`config.mk`:
```
export PLATFORM = ihp-sg13g2
export DESIGN_NAME = pipeline_hazard_ctrl_flat
export DESIGN_NICKNAME = d
export VERILOG_FILES = /design/src/rtl/pipeline_hazard_ctrl_if.sv /design/src/rtl/pipeline_hazard_ctrl.sv /design/src/flat_wrapper.sv
export SDC_FILE = /design/constraint.sdc
export NUM_CORES = 1
export LEC_CHECK = 0
export BUFFER_PORTS_ARGS = -buffer_cell sg13g2_buf_2
export CAP_MARGIN = 20
export CORE_AREA = 18 18 81 84
export CTS_BUF_LIST = sg13g2_buf_4 sg13g2_buf_8
export DETAILED_ROUTE_END_ITERATION = 16
export DIE_AREA = 0 0 99 102
export PLACE_DENSITY_LB_ADDON = 0.12
export SYNTH_ARGS = -nofsm -noshare
export SYNTH_HDL_FRONTEND = slang
export SYNTH_SLANG_ARGS = --single-unit
```
`constraint.sdc`:
```
create_clock -name clk -period 2.57 [get_ports clk]
set_input_delay 0.514 -clock clk [delete_from_list [all_inputs] [get_ports clk]]
set_output_delay 0.514 -clock clk [all_outputs]
set_load 0.02 [all_outputs]
```
`src/rtl/pipeline_hazard_ctrl_if.sv`:
```
// Hazard-control bundle between the pipeline datapath (master) and the
// hazard controller (slave).
interface pipeline_hazard_ctrl_if #(
  parameter int REG_ADDR_W = 5
);
  logic                  idex_mem_read_i;
  logic [REG_ADDR_W-1:0] idex_rt_i;
  logic [REG_ADDR_W-1:0] ifid_rs_i;
  logic [REG_ADDR_W-1:0] ifid_rt_i;
  logic                  branch_taken_i;
  logic                  md_start_i;
  logic                  pc_en_o;
  logic                  ifid_en_o;
  logic                  idex_en_o;
  logic                  ifid_flush_o;
  logic                  idex_flush_o;
  logic [1:0]            state_o;

  modport master (
    output idex_mem_read_i, idex_rt_i, ifid_rs_i, ifid_rt_i, branch_taken_i, md_start_i,
    input  pc_en_o, ifid_en_o, idex_en_o, ifid_flush_o, idex_flush_o, state_o
  );

  modport slave (
    input  idex_mem_read_i, idex_rt_i, ifid_rs_i, ifid_rt_i, branch_taken_i, md_start_i,
    output pc_en_o, ifid_en_o, idex_en_o, ifid_flush_o, idex_flush_o, state_o
  );
endinterface

```
`src/rtl/pipeline_hazard_ctrl.sv`:
```
// Front-end stall/flush controller: load-use bubble, taken-branch flush and
// multi-cycle mul/div stall. Define HAZARD_PERF_CNT_EN for stall/flush counters.
module pipeline_hazard_ctrl #(
  parameter int MD_CYCLES  = 4,
  parameter int REG_ADDR_W = 5
) (
  input  logic clk,
  input  logic reset,
  pipeline_hazard_ctrl_if.slave hz
`ifdef HAZARD_PERF_CNT_EN
  ,
  output logic [31:0] stall_cycles_o,
  output logic [31:0] flush_cycles_o
`endif
);
  localparam int CNT_W = (MD_CYCLES > 2) ? $clog2(MD_CYCLES) : 1;

  typedef enum logic [1:0] {
    RUN     = 2'd0,
    MD_BUSY = 2'd1
  } state_e;

  state_e                state, state_nxt;
  logic [CNT_W-1:0]      cnt, cnt_nxt;
  logic [REG_ADDR_W-1:0] ld_rt;
  logic                  load_use;
  logic                  pc_en, ifid_en, idex_en, ifid_flush, idex_flush;

  assign ld_rt    = hz.idex_rt_i;
  assign load_use = hz.idex_mem_read_i && (ld_rt != '0) &&
                    ((ld_rt == hz.ifid_rs_i) || (ld_rt == hz.ifid_rt_i));

  always_ff @(negedge clk or negedge reset) begin
    if (!reset) begin
      state <= RUN;
      cnt   <= '0;
    end else begin
      state <= state_nxt;
      cnt   <= cnt_nxt;
    end
  end

  // Reset is folded in here so the enables read as "run" while reset is held.
  always_comb begin
    pc_en      = 1'b1;
    ifid_en    = 1'b1;
    idex_en    = 1'b1;
    ifid_flush = 1'b0;
    idex_flush = 1'b0;
    state_nxt  = state;
    cnt_nxt    = cnt;
    if (!reset) begin
      state_nxt = RUN;
      cnt_nxt   = '0;
    end else begin
      case (state)
        MD_BUSY: begin
          pc_en   = 1'b0;
          ifid_en = 1'b0;
          idex_en = 1'b0;
          if (cnt == '0) state_nxt = RUN;
          else           cnt_nxt   = cnt - 1'b1;
        end
        default: begin
          state_nxt = RUN;
          if (hz.md_start_i) begin
            pc_en     = 1'b0;
            ifid_en   = 1'b0;
            idex_en   = 1'b0;
            state_nxt = MD_BUSY;
            cnt_nxt   = CNT_W'(MD_CYCLES - 1);
          end else if (load_use) begin
            pc_en      = 1'b0;
            ifid_en    = 1'b0;
            idex_flush = 1'b1;
          end else if (hz.branch_taken_i) begin
            ifid_flush = 1'b1;
          end
        end
      endcase
    end
  end

  assign hz.pc_en_o      = pc_en;
  assign hz.ifid_en_o    = ifid_en;
  assign hz.idex_en_o    = idex_en;
  assign hz.ifid_flush_o = ifid_flush;
  assign hz.idex_flush_o = idex_flush;
  assign hz.state_o      = reset ? state : RUN;

`ifdef HAZARD_PERF_CNT_EN
  always_ff @(negedge clk or negedge reset) begin
    if (!reset) begin
      stall_cycles_o <= '0;
      flush_cycles_o <= '0;
    end else begin
      if (!pc_en && (stall_cycles_o != 32'hFFFF_FFFF))
        stall_cycles_o <= stall_cycles_o + 32'd1;
      if ((ifid_flush || idex_flush) && (flush_cycles_o != 32'hFFFF_FFFF))
        flush_cycles_o <= flush_cycles_o + 32'd1;
    end
  end
`endif
endmodule
```
`src/flat_wrapper.sv`:
```
// flat-port wrapper written by rule: the top's interface ports become plain ports
module pipeline_hazard_ctrl_flat 
#(
  parameter int MD_CYCLES  = 4,
  parameter int REG_ADDR_W = 5
)
  (clk, reset, hz_idex_mem_read_i, hz_idex_rt_i, hz_ifid_rs_i, hz_ifid_rt_i, hz_branch_taken_i, hz_md_start_i, hz_pc_en_o, hz_ifid_en_o, hz_idex_en_o, hz_ifid_flush_o, hz_idex_flush_o, hz_state_o);
  pipeline_hazard_ctrl_if #(.REG_ADDR_W(REG_ADDR_W)) hz_i ();
  input  logic clk;
  input  logic reset;
  input wire logic [$bits(hz_i.idex_mem_read_i)-1:0] hz_idex_mem_read_i;
  input wire logic [$bits(hz_i.idex_rt_i)-1:0] hz_idex_rt_i;
  input wire logic [$bits(hz_i.ifid_rs_i)-1:0] hz_ifid_rs_i;
  input wire logic [$bits(hz_i.ifid_rt_i)-1:0] hz_ifid_rt_i;
  input wire logic [$bits(hz_i.branch_taken_i)-1:0] hz_branch_taken_i;
  input wire logic [$bits(hz_i.md_start_i)-1:0] hz_md_start_i;
  output wire logic [$bits(hz_i.pc_en_o)-1:0] hz_pc_en_o;
  output wire logic [$bits(hz_i.ifid_en_o)-1:0] hz_ifid_en_o;
  output wire logic [$bits(hz_i.idex_en_o)-1:0] hz_idex_en_o;
  output wire logic [$bits(hz_i.ifid_flush_o)-1:0] hz_ifid_flush_o;
  output wire logic [$bits(hz_i.idex_flush_o)-1:0] hz_idex_flush_o;
  output wire logic [$bits(hz_i.state_o)-1:0] hz_state_o;
  assign hz_i.idex_mem_read_i = hz_idex_mem_read_i;
  assign hz_i.idex_rt_i = hz_idex_rt_i;
  assign hz_i.ifid_rs_i = hz_ifid_rs_i;
  assign hz_i.ifid_rt_i = hz_ifid_rt_i;
  assign hz_i.branch_taken_i = hz_branch_taken_i;
  assign hz_i.md_start_i = hz_md_start_i;
  assign hz_pc_en_o = hz_i.pc_en_o;
  assign hz_ifid_en_o = hz_i.ifid_en_o;
  assign hz_idex_en_o = hz_i.idex_en_o;
  assign hz_ifid_flush_o = hz_i.ifid_flush_o;
  assign hz_idex_flush_o = hz_i.idex_flush_o;
  assign hz_state_o = hz_i.state_o;
  pipeline_hazard_ctrl #(.MD_CYCLES(MD_CYCLES), .REG_ADDR_W(REG_ADDR_W)) u_core (.clk(clk), .reset(reset), .hz(hz_i));
endmodule
```
`ihp-sg13g2_excerpts/config.mk`:
```
# Some lines of ihp-sg13g2/config.mk
# The design's config.mk overrides what is set with ?=.
export DONT_USE_CELLS += \
sg13g2_lgcp_1 \
sg13g2_sighold \
sg13g2_slgcp_1 \
sg13g2_dfrbp_2
export MIN_ROUTING_LAYER    ?= Metal2
export MAX_ROUTING_LAYER    ?= Metal5
```
`ihp-sg13g2_excerpts/tech.lef`:
```
# Some lines of ihp-sg13g2/lef/sg13g2_tech.lef
LAYER Metal2
  TYPE ROUTING ;
  DIRECTION VERTICAL ;
  PITCH 0.48 ;
  WIDTH 0.20 ;
END Metal2
LAYER Metal3
  TYPE ROUTING ;
  DIRECTION HORIZONTAL ;
  PITCH 0.42 ;
  WIDTH 0.20 ;
END Metal3
LAYER Metal4
  TYPE ROUTING ;
  DIRECTION VERTICAL ;
  PITCH 0.48 ;
  WIDTH 0.20 ;
END Metal4
LAYER Metal5
  TYPE ROUTING ;
  DIRECTION HORIZONTAL ;
  PITCH 0.42 ;
  WIDTH 0.20 ;
END Metal5
# Some lines of ihp-sg13g2/lef/sg13g2_stdcell.lef
SITE CoreSite
  CLASS CORE ;
  SIZE 0.48 BY 3.78 ;
END CoreSite
```
`ihp-sg13g2_excerpts/setRC.tcl`:
```
# Some lines of ihp-sg13g2/setRC.tcl
# kohm/um and pF/um, for estimates until the routed wires are extracted.
set_layer_rc -layer Metal2 -resistance 2.53519E-03 -capacitance 1.69121E-04
set_layer_rc -layer Metal3 -resistance 1.54329E-03 -capacitance 1.82832E-04
set_layer_rc -layer Metal4 -resistance 6.31424E-04 -capacitance 1.66454E-04
set_layer_rc -layer Metal5 -resistance 6.84051E-04 -capacitance 8.57431E-05
set_wire_rc -signal -resistance 2.07259E-03 -capacitance 1.73072E-04
set_wire_rc -clock -resistance 2.48603E-03 -capacitance 1.44812E-04
```
`ihp-sg13g2_excerpts/cells.lib`:
```
/* An excerpt, not the whole library; the values are those that the flow read. Cells: for some kinds
   of gate, the type with the most instances after synthesis (run 1). The tables are samples, cut to
   their first index points. Other cells, attributes and tables are omitted. */
/* ihp-sg13g2/lib/sg13g2_stdcell_typ_1p20V_25C.lib */
library (sg13g2_stdcell_typ_1p20V_25C) {
  delay_model : table_lookup;
  capacitive_load_unit (1,pf);
  leakage_power_unit : "1pW";
  time_unit : "1ns";
  voltage_unit : "1V";
  nom_temperature : 25;
  nom_voltage : 1.2;
  operating_conditions (sg13g2_stdcell_typ_1p20V_25C) {
    process : 1;
    temperature : 25;
    voltage : 1.2;
  }
  power_lut_template (POWER_7x7ds1) {
    variable_1 : input_transition_time;
    variable_2 : total_output_net_capacitance;
  }
  cell (sg13g2_nor2_1) {
    area : 7.2576;
    cell_leakage_power : 82.9235;
    pin (Y) {
      direction : "output";
      function : "!(A+B)";
      max_capacitance : 0.3;
    }
    pin (A) {
      direction : "input";
      capacitance : 0.00304068;
    }
    pin (B) {
      direction : "input";
      capacitance : 0.00291906;
    }
  }
  cell (sg13g2_o21ai_1) {
    area : 9.072;
    cell_leakage_power : 126.64;
    pin (Y) {
      direction : "output";
      function : "!((A1+A2)*B1)";
      max_capacitance : 0.3;
    }
    pin (A1) {
      direction : "input";
      capacitance : 0.00337155;
    }
    pin (A2) {
      direction : "input";
      capacitance : 0.0033406;
    }
    pin (B1) {
      direction : "input";
      capacitance : 0.00320963;
    }
  }
  cell (sg13g2_xor2_1) {
    area : 14.5152;
    cell_leakage_power : 184.817;
    pin (X) {
      direction : "output";
      function : "(A^B)";
      max_capacitance : 0.3;
      internal_power () {
        related_pin : "B";
        rise_power (POWER_7x7ds1) {
          index_1 ("0.0186, 0.0966");
          index_2 ("0.001, 0.0234, 0.039");
          values ( \
            "0.00742155, 0.00698425, 0.00675817", \
            "0.00669373, 0.00663575, 0.00648968" \
          );
        }
      }
    }
    pin (A) {
      direction : "input";
      capacitance : 0.00574527;
    }
    pin (B) {
      direction : "input";
      capacitance : 0.00513561;
    }
  }
}
```
# After elaboration in Yosys (flattened, before gate mapping)
# Cells that the tools add are included.
# totals
input_bits	20
output_inout_bits	7
word_cells	40
reg_bits	4
# op_classes
eq_ne	6
reduce_logical	6
n_mux	25
addsub	1
# op_table
cell	n
$mux W1	17
$mux W2	8
$eq A5 B5 Y1	2
$reduce_bool A5 Y1	1
$ne A3 B1 Y1 const B	1
$ne A3 B2 Y1 const B	1
$ne A3 B3 Y1 const B	1
$eq A2 B1 Y1 const B	1
$logic_and A1 B1 Y1	2
$logic_not A2 Y1	1
$reduce_and A2 Y1	1
$sub A2 B1 Y2 const B	1
$logic_or A1 B1 Y1	1

# Depth between registers and ports, before layout
# Gate-level depths: netlist (run 1).
# depth
word_depth	7
mapped_depth	6
mapped_depth_nobuf	5

# Cells and area after synthesis (run 1), for the excerpt's cell types
# synth_cell_usage
cell_type	n	area_um2
xor2_1	6	87.1
o21ai_1	4	36.3
nor2_1	4	29.0
types not in the excerpt (15)	29	415.5
all cells	43	567.9

==> results of run 1 <==
-- synthesized netlist by cell type, drive strengths merged (2+ instances only) --
library cell | count | area [um^2]
a21oi | 2 | 23.6
and2 | 3 | 27.2
buf | 2 | 14.5
dfrbpq | 3 | 147
inv | 2 | 10.9
nand2 | 3 | 21.8
nand3 | 3 | 27.2
nor2 | 4 | 29.0
nor3 | 2 | 32.7
o21ai | 4 | 36.3
xnor2 | 4 | 58.1
xor2 | 6 | 87.1
-- state kept, by name, indices dropped and copies added, names as in the netlist --
register / count
u_core.cnt: 2
u_core.state: 1
-- per-layer routing --
layer	global-route usage, %	part of all wire, %	vias to the layer above
Metal5	0	0	-
Metal1	-	-	206
Metal3	4.46	53	0
Metal4	0	0	0
Metal2	4.84	47	157
-- where the power goes --
group / internal [mW] / switching (mW)
Sequential: 0.0686 / 0.00235
Clock: 0.0471 / 0.0216
Combinational: 0.0216 / 0.0201
Total: 0.137 / 0.0441
-- worst paths after layout --
| kind | from | to | depth (start not counted) |
|---|---|---|---|
| worst max-delay path | u_core.state[0] | hz_ifid_flush_o | 4 |
| worst min-delay path | u_core.cnt[1] | u_core.state[0] | 2 |
| worst max register to register | u_core.state[0] | u_core.cnt[0] | 5 |
| worst min register to register | u_core.cnt[1] | u_core.state[0] | 2 |
| max in group asynchronous | reset | u_core.cnt[1] | 2 |
| min in group asynchronous | reset | u_core.cnt[0] | 2 |
-- worst reg2reg max path: stages, from the launching register on --
cell,delay (ns)
dfrbpq_2,0.20
buf_1,0.08
nor2b_1,0.12
nand2_1,0.07
o21ai_1,0.05
and2_1,0.11
-- kinds of logic (layout without fill, tap and decap cells) --
kind of cell	after synthesis	after routing	synth area share [%]
AO/OA/AOI/OAI	6	6	10.5
XOR/XNOR	10	10	25.6
buffers and inverters	4	36	4.47
flip-flops	3	3	25.9
other	1	1	1.28
AND/OR/NAND/NOR	19	19	32.3
-- area by class of cell --
type	instances	area, um^2
fill	310	3150
multi-input combinational	35	388
timing repair buffer	28	249
sequential	3	149
clock buffer	3	43.5
clock inverter	4	21.8
tie	1	7.26
inverter	1	5.44
-- timing repair --
item	CTS	global route
setup endpoints to repair	0	3
gates resized for setup	0	1
hold buffers	0	0
setup buffers	0	2
hold endpoints to repair	0	0
-- metrics by stage --
stage | TNS [ns] | instances | total power [mW] | util (%)
after floorplan | 0 | 43 | 0.0986 | -
after global placement | 0 | 67 | 0.119 | 19.6
after detailed placement | 0 | 67 | 0.118 | 19.6
after CTS | 0 | 73 | 0.182 | 21.1
after global routing | -0.00697 | 75 | 0.194 | 21.5
final | 0 | 75 | 0.182 | 21.5
==> impl_results.md, run 1 <==
- Status: completed
- Post-place setup slack: 0.191 ns
- Starting Density: approximately 14%
- Endpoints failing setup: 0
- DP Wirelength: roughly 1400 um
- Fin worst setup slack: 0.0697 ns
- Most common cell after layout, fill and taps aside: buf_2
- Metal2 wire length: 745 um
- Synthesized area: 568 um^2
- Post-layout net count: 96
- # H-tree levels: 1
- Ant. Diodes: 0
- Post-synthesis sequential area ratio: 25.9%
- GRT Total Usage: 2.33%
- Syn-to-layout area delta: 52.1%
- Critical path's top delay family: simple AND/OR/NAND/NOR gates
- DRT iter0 DRCs: 18
- Crit end category: output pin
- Syn Area/Cell: roughly 13 um^2
- Setup crit start kind: register
- Die height: 102 um
- Max Cap Violations: 0
- Hold Vio Cnt, Final: 0
- Die Wd: 99 um
- Power density cells: around 210 nW/um^2
- Crit Path Max Fanout: 5
- Register bit count reported by yosys: 3
- Vias in the first global route: 410
- Site row count: 17
- Worst rel slew slack: between 90 and 100%
- Max-fanout violation count: 0
- Vias/cell: ~4.8
- Routed vias: around 360
- # DRC: 0
- Synth warnings: 1
- Root buf cell: buf_4
- CTS Sinks: 3
- Setup Skew: 0.00388 ns
- R2r setup slk: 1.84 ns
- Num CTS Buffers: 3
- Final Cell Area: 864 um^2
- Final Slew Violations: 0
- Clock latency on the worst-skew pair: around 0.16 ns
- I/O Pins: 27
- WHS: 0.323 ns
- Die ar.: 10100 um^2
- Detailed Route WL: 1570 um
- Post-Syn Instances: 43
- Grt ovf: 0
- Ratio of cells with drive above 1 in the final layout: between 40% and 50%
- Leakage: just under 200 nW
- CTS tree: done
- Dominant synthesized flop cell: dfrbpq_1
- Port Buffers: 25
- Wire per inst: 20.9 um
- Max stage delay on crit path: 0.19 ns
- Max clock buf depth: 2
- Largest net degree at the start of global routing: 7
- Wire length on Metal3: 825 um
- Initial antenna violation count: 0
- Core Area: 4010 um^2
- Worst Path Buf+Inv: 1
- Critical-path top delay cell: dfrbpq_2
- Worst path cell trace: nor2_1, nand3_1, nor2_1, buf_2
- First-pass GRT wire length: 2480 um
- Gpl congestion: around 0.56
- Clock transition at path regs: roughly 0.020 ns
- Kind of critical path: register to output pin
- Maximum VDD drop: 0.412 mV
- Post-synthesis net count: 63
- Final ANT Viol Nets: 0
- Arrival @ worst endpoint: 1.99 ns
- First-pass iteration count of the detailed router: 2
- Metal4 routed WL: 0 um
- Post-DP Area: 787 um^2
- Most frequent CP cell: nor2_1
- Distinct cells, synth: 18
- Hold WC Path Type: register to register
- Tap cell count: 0
- Slew @ Worst Pin: 0.136 ns
- Crit path required time: approximately 2.1 ns
- Most frequent cells in the layout: buf_2, xor2_1, inv_1
Note: power is estimated with default switching activity, not from simulation.
==> inputs of run 2 (changes only) <==
--- a/config.mk
+++ b/config.mk
@@ -7,10 +7,13 @@
 export LEC_CHECK = 0
 export BUFFER_PORTS_ARGS = -buffer_cell sg13g2_buf_2
 export CAP_MARGIN = 20
+export CELL_PAD_IN_SITES_DETAIL_PLACEMENT = 0
+export CELL_PAD_IN_SITES_GLOBAL_PLACEMENT = 2
 export CORE_AREA = 18 18 81 84
 export CTS_BUF_LIST = sg13g2_buf_4 sg13g2_buf_8
 export DETAILED_ROUTE_END_ITERATION = 16
 export DIE_AREA = 0 0 99 102
+export HOLD_SLACK_MARGIN = 0.12
 export PLACE_DENSITY_LB_ADDON = 0.12
 export SYNTH_ARGS = -nofsm -noshare
 export SYNTH_HDL_FRONTEND = slang
==> constraint.sdc (replaced) <==
create_clock -name clk -period 2.4 [get_ports clk]
set_input_delay 0.48 -clock clk [delete_from_list [all_inputs] [get_ports clk]]
set_output_delay 0.48 -clock clk [all_outputs]
set_load 0.02 [all_outputs]
==> impl_results.md, run 2 (same netlist as run 1, synthesis figures left out) <==
- Top Registers: u_core.cnt: 2 flops, u_core.state: 1 flops (unchanged)
- Power density cells: 225 nW/um^2 (was 210 nW/um^2)
- Die Wd: 99 um (unchanged)
- Slew @ Worst Pin: 0.113 ns (was 0.136 ns)
- Crit path required time: 1.92 ns (was 2.06 ns)
- Die ar.: 10100 um^2 (unchanged)
- Wire length on Metal3: 770 um (was 825 um)
- Post-place setup slack: 0.136 ns (was 0.191 ns)
- Leakage: 195 nW (was 196 nW)
- DP Wirelength: 1440 um (was 1350 um)
- Hold WC Path Type: register to register (unchanged)
- R2r setup slk: 1.66 ns (was 1.84 ns)
- Core Area: 4010 um^2 (unchanged)
- Seq pwr share: 39.0% (was 39.1%)
- RSZ-0062 raised after global routing: true
- Register area: 149 um^2 (unchanged)
- Final ANT Viol Nets: 0 (unchanged)
- WHS: 0.333 ns (was 0.323 ns)
- Setup crit start kind: register (unchanged)
- Kind of critical path: register to output pin (unchanged)
- Biggest register: u_core.cnt (unchanged)
- Most common cell after layout, fill and taps aside: buf_2 (unchanged)
- CTS Sinks: 3 (unchanged)
- Root buf cell: buf_4 (unchanged)
- Site row count: 17 (unchanged)
- DRT iter0 DRCs: 8 (was 18)
- Max Cap Violations: 0 (unchanged)
- Routed vias: 345 (was 363)
- Hold-fix buffers, CTS: 0 (unchanged)
- Max clock buf depth: 2 (unchanged)
- Fillcell total: 314 (was 310)
- I/O Pins: 27 (unchanged)
- Logic pwr share: 23.3% (was 23.0%)
- Max reg flops: 2 (unchanged)
- Status: completed (unchanged)
- Endpoints failing setup: 0 (unchanged)
- Metal4 routed WL: 0 um (unchanged)
- Crit Path Max Fanout: 4 (was 5)
- Maximum VDD drop: 0.857 mV (was 0.412 mV)
- Crit end category: output pin (unchanged)
- Switching share of power: 24.4% (was 24.3%)
- Vias/cell: 4.60 (was 4.84)
- Detailed Route WL: 1650 um (was 1570 um)
- Max-fanout violation count: 0 (unchanged)
- Ant. Diodes: 0 (unchanged)
- Initial antenna violation count: 0 (unchanged)
- Net load switching power: 47.5 uW (was 44.1 uW)
- # DRC: 0 (unchanged)
- Num CTS Buffers: 3 (unchanged)
- Syn-to-layout area delta: 52.7% (was 52.1%)
- Wire per inst: 22.0 um (was 20.9 um)
- # H-tree levels: 1 (unchanged)
- Clock transition at path regs: 0.03 ns (was 0.02 ns)
- Ratio of cells with drive above 1 in the final layout: 44.0% (was 42.7%)
- Tap cell count: 0 (unchanged)
- Arrival @ worst endpoint: 1.91 ns (was 1.99 ns)
- Clock power share: 37.7% (was 38.0%)
- Worst rel slew slack: 95.5% (was 94.6%)
- First-pass GRT wire length: 2530 um (was 2480 um)
- TNS Setup: 0 ns (unchanged)
- Vias in the first global route: 416 (was 410)
- Port Buffers: 25 (unchanged)
- P_int: 147 uW (was 137 uW)
- Setup Skew: 0.00353 ns (was 0.00388 ns)
- First-pass iteration count of the detailed router: 2 (unchanged)
- Metal2 wire length: 878 um (was 745 um)
- Hold Vio Cnt, Final: 0 (unchanged)
- GRT Total Usage: 2.39% (was 2.33%)
- Clock latency on the worst-skew pair: 0.16 ns (about the same)
- Die height: 102 um (unchanged)
- Multi-input gate area: 392 um^2 (was 388 um^2)
- Grt ovf: 0 (unchanged)
- Starting Density: 14.2% (unchanged)
- Post-layout net count: 96 (unchanged)
- Most frequent cells in the layout: buf_2, xor2_1, inv_1 (unchanged)
- Largest net degree at the start of global routing: 8 (was 7)
- CTS tree: done (unchanged)
- Gpl congestion: 0.521 (was 0.557)
- Fin worst setup slack: 0.0120 ns (was 0.0697 ns)
- Final Slew Violations: 0 (unchanged)
[run 2: power by group through the flow]
stage	Clock, mW	Sequential (mW)	Combinational [mW]
4_1_cts	0.0749	0.0760	0.0459
5_1_grt	0.0808	0.0767	0.0506
3_5_place_dp	0.00678	0.0763	0.0441
3_3_place_gp	0.00678	0.0764	0.0449
2_1_floorplan	0.00678	0.0755	0.0233
6_report	0.0735	0.0760	0.0455
[run 2: layout make-up]
type | instances | area share (%)
inverters | 1 | 0.628
repair buffers | 28 | 28.7
clock buffers | 3 | 5.02
flip-flops and latches | 3 | 17.2
clock inverters | 4 | 2.51
multi-input cells | 35 | 45.2
tie cells | 1 | 0.837
[run 2: path summary, 6_finish.rpt]
kind | from | to | cells after the start
max | u_core.state[0] | hz_ifid_en_o | 3
min in group asynchronous | reset | u_core.state[0] | 1
min | u_core.cnt[1] | u_core.state[0] | 2
max reg2reg | u_core.state[0] | u_core.cnt[0] | 5
max in group asynchronous | reset | u_core.cnt[0] | 2
min reg2reg | u_core.cnt[1] | u_core.state[0] | 2
[run 2: metal layers]
layer | part of all wire, % | track usage (%)
Metal4 | 0 | 0
Metal2 | 53 | 5.36
Metal5 | 0 | 0
Metal3 | 47 | 4.27
[run 2: timing repair]
| action | in CTS | in global routing |
|---|---|---|
| pin swaps | 2 | 0 |
| cloned | 0 | 0 |
| setup endpoints to repair | 3 | 4 |
| resized for setup | 1 | 1 |
| setup buffers | 2 | 0 |
| endpoints found under the hold margin | 0 | 0 |
[run 2: critical path, cell delays in order, from the launching register on]
cell      delay, ns
dfrbpq_2       0.19
or2_1          0.12
o21ai_1        0.11
buf_2          0.13
[run 2: metrics by stage]
stage               util (%)  cell area, um^2  total power [mW]  instances
detailed placement      19.6              787             0.127         67
global route            21.6              867             0.208         75
floorplan                  -              568             0.106         43
finish                  21.6              867             0.195         75
CTS                     21.5              864             0.197         75
global placement        19.6              787             0.128         67
==> inputs of run 3 (changes only) <==
--- a/config.mk
+++ b/config.mk
@@ -14,7 +14,8 @@
 export DETAILED_ROUTE_END_ITERATION = 16
 export DIE_AREA = 0 0 99 102
 export HOLD_SLACK_MARGIN = 0.12
-export PLACE_DENSITY_LB_ADDON = 0.12
+export PLACE_DENSITY = 0.68
+export SLEW_MARGIN = 5
 export SYNTH_ARGS = -nofsm -noshare
 export SYNTH_HDL_FRONTEND = slang
 export SYNTH_SLANG_ARGS = --single-unit
==> impl_results.md, run 3 (same netlist as run 1, synthesis figures left out) <==
- Arrival @ worst endpoint: 1.91 ns (about the same)
- CTS tree: done (unchanged)
- Layout Cells excl Fill: 75 (unchanged)
- Site row count: 17 (unchanged)
- Biggest register: u_core.cnt (unchanged)
- Max clock buf depth: 2 (unchanged)
- Worst rel slew slack: 94.8% (was 95.5%)
- Ant. Diodes: 0 (unchanged)
- Routed vias: 359 (was 345)
- Maximum VDD drop: 0.338 mV (was 0.857 mV)
- Status: completed (unchanged)
- Num CTS Buffers: 3 (unchanged)
- Clock latency on the worst-skew pair: 0.17 ns (was 0.16 ns)
- DP Wirelength: 1420 um (was 1440 um)
- GRT Total Usage: 2.45% (was 2.39%)
- Most common cell after layout, fill and taps aside: buf_2 (unchanged)
- Detailed Route WL: 1660 um (was 1650 um)
- First-pass GRT wire length: 2580 um (was 2530 um)
- Setup Skew: 0.00647 ns (was 0.00353 ns)
- RSZ-0062 raised after global routing: true (unchanged)
- Final Slew Violations: 0 (unchanged)
- Root buf cell: buf_4 (unchanged)
- Fin worst setup slack: 0.00628 ns (was 0.0120 ns)
- Core Area: 4010 um^2 (unchanged)
- Top Registers: u_core.cnt: 2 flops, u_core.state: 1 flops (unchanged)
- Max-fanout violation count: 0 (unchanged)
- Metal2 wire length: 831 um (was 878 um)
- Initial antenna violation count: 0 (unchanged)
- Wire length on Metal3: 832 um (was 770 um)
- Leakage: 197 nW (was 195 nW)
- Most frequent cells in the layout: buf_2, xor2_1, inv_1 (unchanged)
- Post-layout net count: 96 (unchanged)
- Worst path cell trace: or2_1, o21ai_1, buf_2 (unchanged)
- Endpoints failing setup: 0 (unchanged)
- Crit Path Max Fanout: 4 (unchanged)
- Largest net degree at the start of global routing: 7 (was 8)
- I/O Pins: 27 (unchanged)
- Gpl congestion: 0.554 (was 0.521)
- Vias/cell: 4.79 (was 4.60)
- Final Cell Area: 864 um^2 (was 867 um^2)
- Hold WC Path Type: register to register (unchanged)
- Fillcell total: 305 (was 314)
- Die ar.: 10100 um^2 (unchanged)
- Starting Density: 14.2% (unchanged)
- CTS Sinks: 3 (unchanged)
- Hold Vio Cnt, Final: 0 (unchanged)
- Post-DP Area: 787 um^2 (unchanged)
- Wire per inst: 22.2 um (was 22.0 um)
- Final ANT Viol Nets: 0 (unchanged)
- First-pass iteration count of the detailed router: 4 (was 2)
- # DRC: 0 (unchanged)
- DRT iter0 DRCs: 14 (was 8)
- Max stage delay on crit path: 0.19 ns (about the same)
- Max Cap Violations: 0 (unchanged)
- Kind of critical path: register to output pin (unchanged)
- Critical-path top delay cell: dfrbpq_2 (unchanged)
- Max reg flops: 2 (unchanged)
- Crit path required time: 1.92 ns (about the same)
- Grt ovf: 0 (unchanged)
- Vias in the first global route: 400 (was 416)
- Metal4 routed WL: 0 um (unchanged)
- Port Buffers: 25 (unchanged)
- Die height: 102 um (unchanged)
- Setup crit start kind: register (unchanged)
- Post-place setup slack: 0.130 ns (was 0.136 ns)
- Tap cell count: 0 (unchanged)
- Ratio of cells with drive above 1 in the final layout: 42.7% (was 44.0%)
- Crit end category: output pin (unchanged)
- Power density cells: 228 nW/um^2 (was 225 nW/um^2)
- Dpl cells: 67 (unchanged)
- Die Wd: 99 um (unchanged)
- Clock transition at path regs: 0.02 ns (was 0.03 ns)
- Slew @ Worst Pin: 0.131 ns (was 0.113 ns)
- Syn-to-layout area delta: 52.1% (was 52.7%)
- # H-tree levels: 1 (unchanged)
[run 3: worst paths after layout]
path                                  from              end  slack [ns]  cells past startpoint
hold reg to reg              u_core.cnt[1]  u_core.state[0]        0.31                      2
min in group asynchronous            reset    u_core.cnt[0]        1.87                      2
setup / recovery           u_core.state[0]     hz_ifid_en_o       0.006                      3
max in group asynchronous            reset    u_core.cnt[1]        0.50                      2
hold / removal               u_core.cnt[1]  u_core.state[0]        0.31                      2
setup reg to reg           u_core.state[0]    u_core.cnt[0]        1.66                      5
[run 3: worst max-delay path, delay by kind of cell, from the launching register on]
family                 cells  cell delay, ns
buffers and inverters      1            0.13
AND/OR/NAND/NOR            1            0.12
AO/OA/AOI/OAI              1            0.11
flip-flops                 1            0.19
[run 3: repair_timing]
action	4_1_cts	5_1_grt
endpoints found under the setup margin	3	3
resized for setup	1	0
setup buffers	2	0
pin swaps	1	0
hold buffers	0	0
[run 3: layout make-up]
cell class | instances | area, um^2 | area share, %
Multi-Input combinational cell | 35 | 388 | 45.0
Timing Repair Buffer | 28 | 249 | 28.8
Sequential cell | 3 | 149 | 17.2
Clock buffer | 3 | 43.5 | 5.04
Clock inverter | 4 | 21.8 | 2.52
Tie cell | 1 | 7.26 | 0.840
Inverter | 1 | 5.44 | 0.630
[run 3: per-stage QoR]
| step | utilization, % | power [mW] | setup TNS [ns] | hold WS (ns) |
|---|---|---|---|---|
| 2_1_floorplan | - | 0.106 | 0 | 0.290 |
| 3_3_place_gp | 19.6 | 0.127 | 0 | 0.307 |
| 3_5_place_dp | 19.6 | 0.127 | 0 | 0.311 |
| 4_1_cts | 21.5 | 0.198 | 0 | 0.319 |
| 5_1_grt | 21.5 | 0.211 | -0.128 | 0.348 |
| 6_report | 21.5 | 0.197 | 0 | 0.314 |
[run 3: where the power goes]
group          switching [mW]  internal [mW]
clock                  0.0253         0.0505
combinational          0.0223         0.0232
sequential            0.00226         0.0735
total                  0.0499          0.147
[run 3: per-layer routing]
layer	global-route usage, %	vias up	share of wire (%)
Metal3	4.16	0	50
Metal2	5.78	156	50
Metal4	0	0	0
Metal5	0	-	0
Metal1	-	203	-
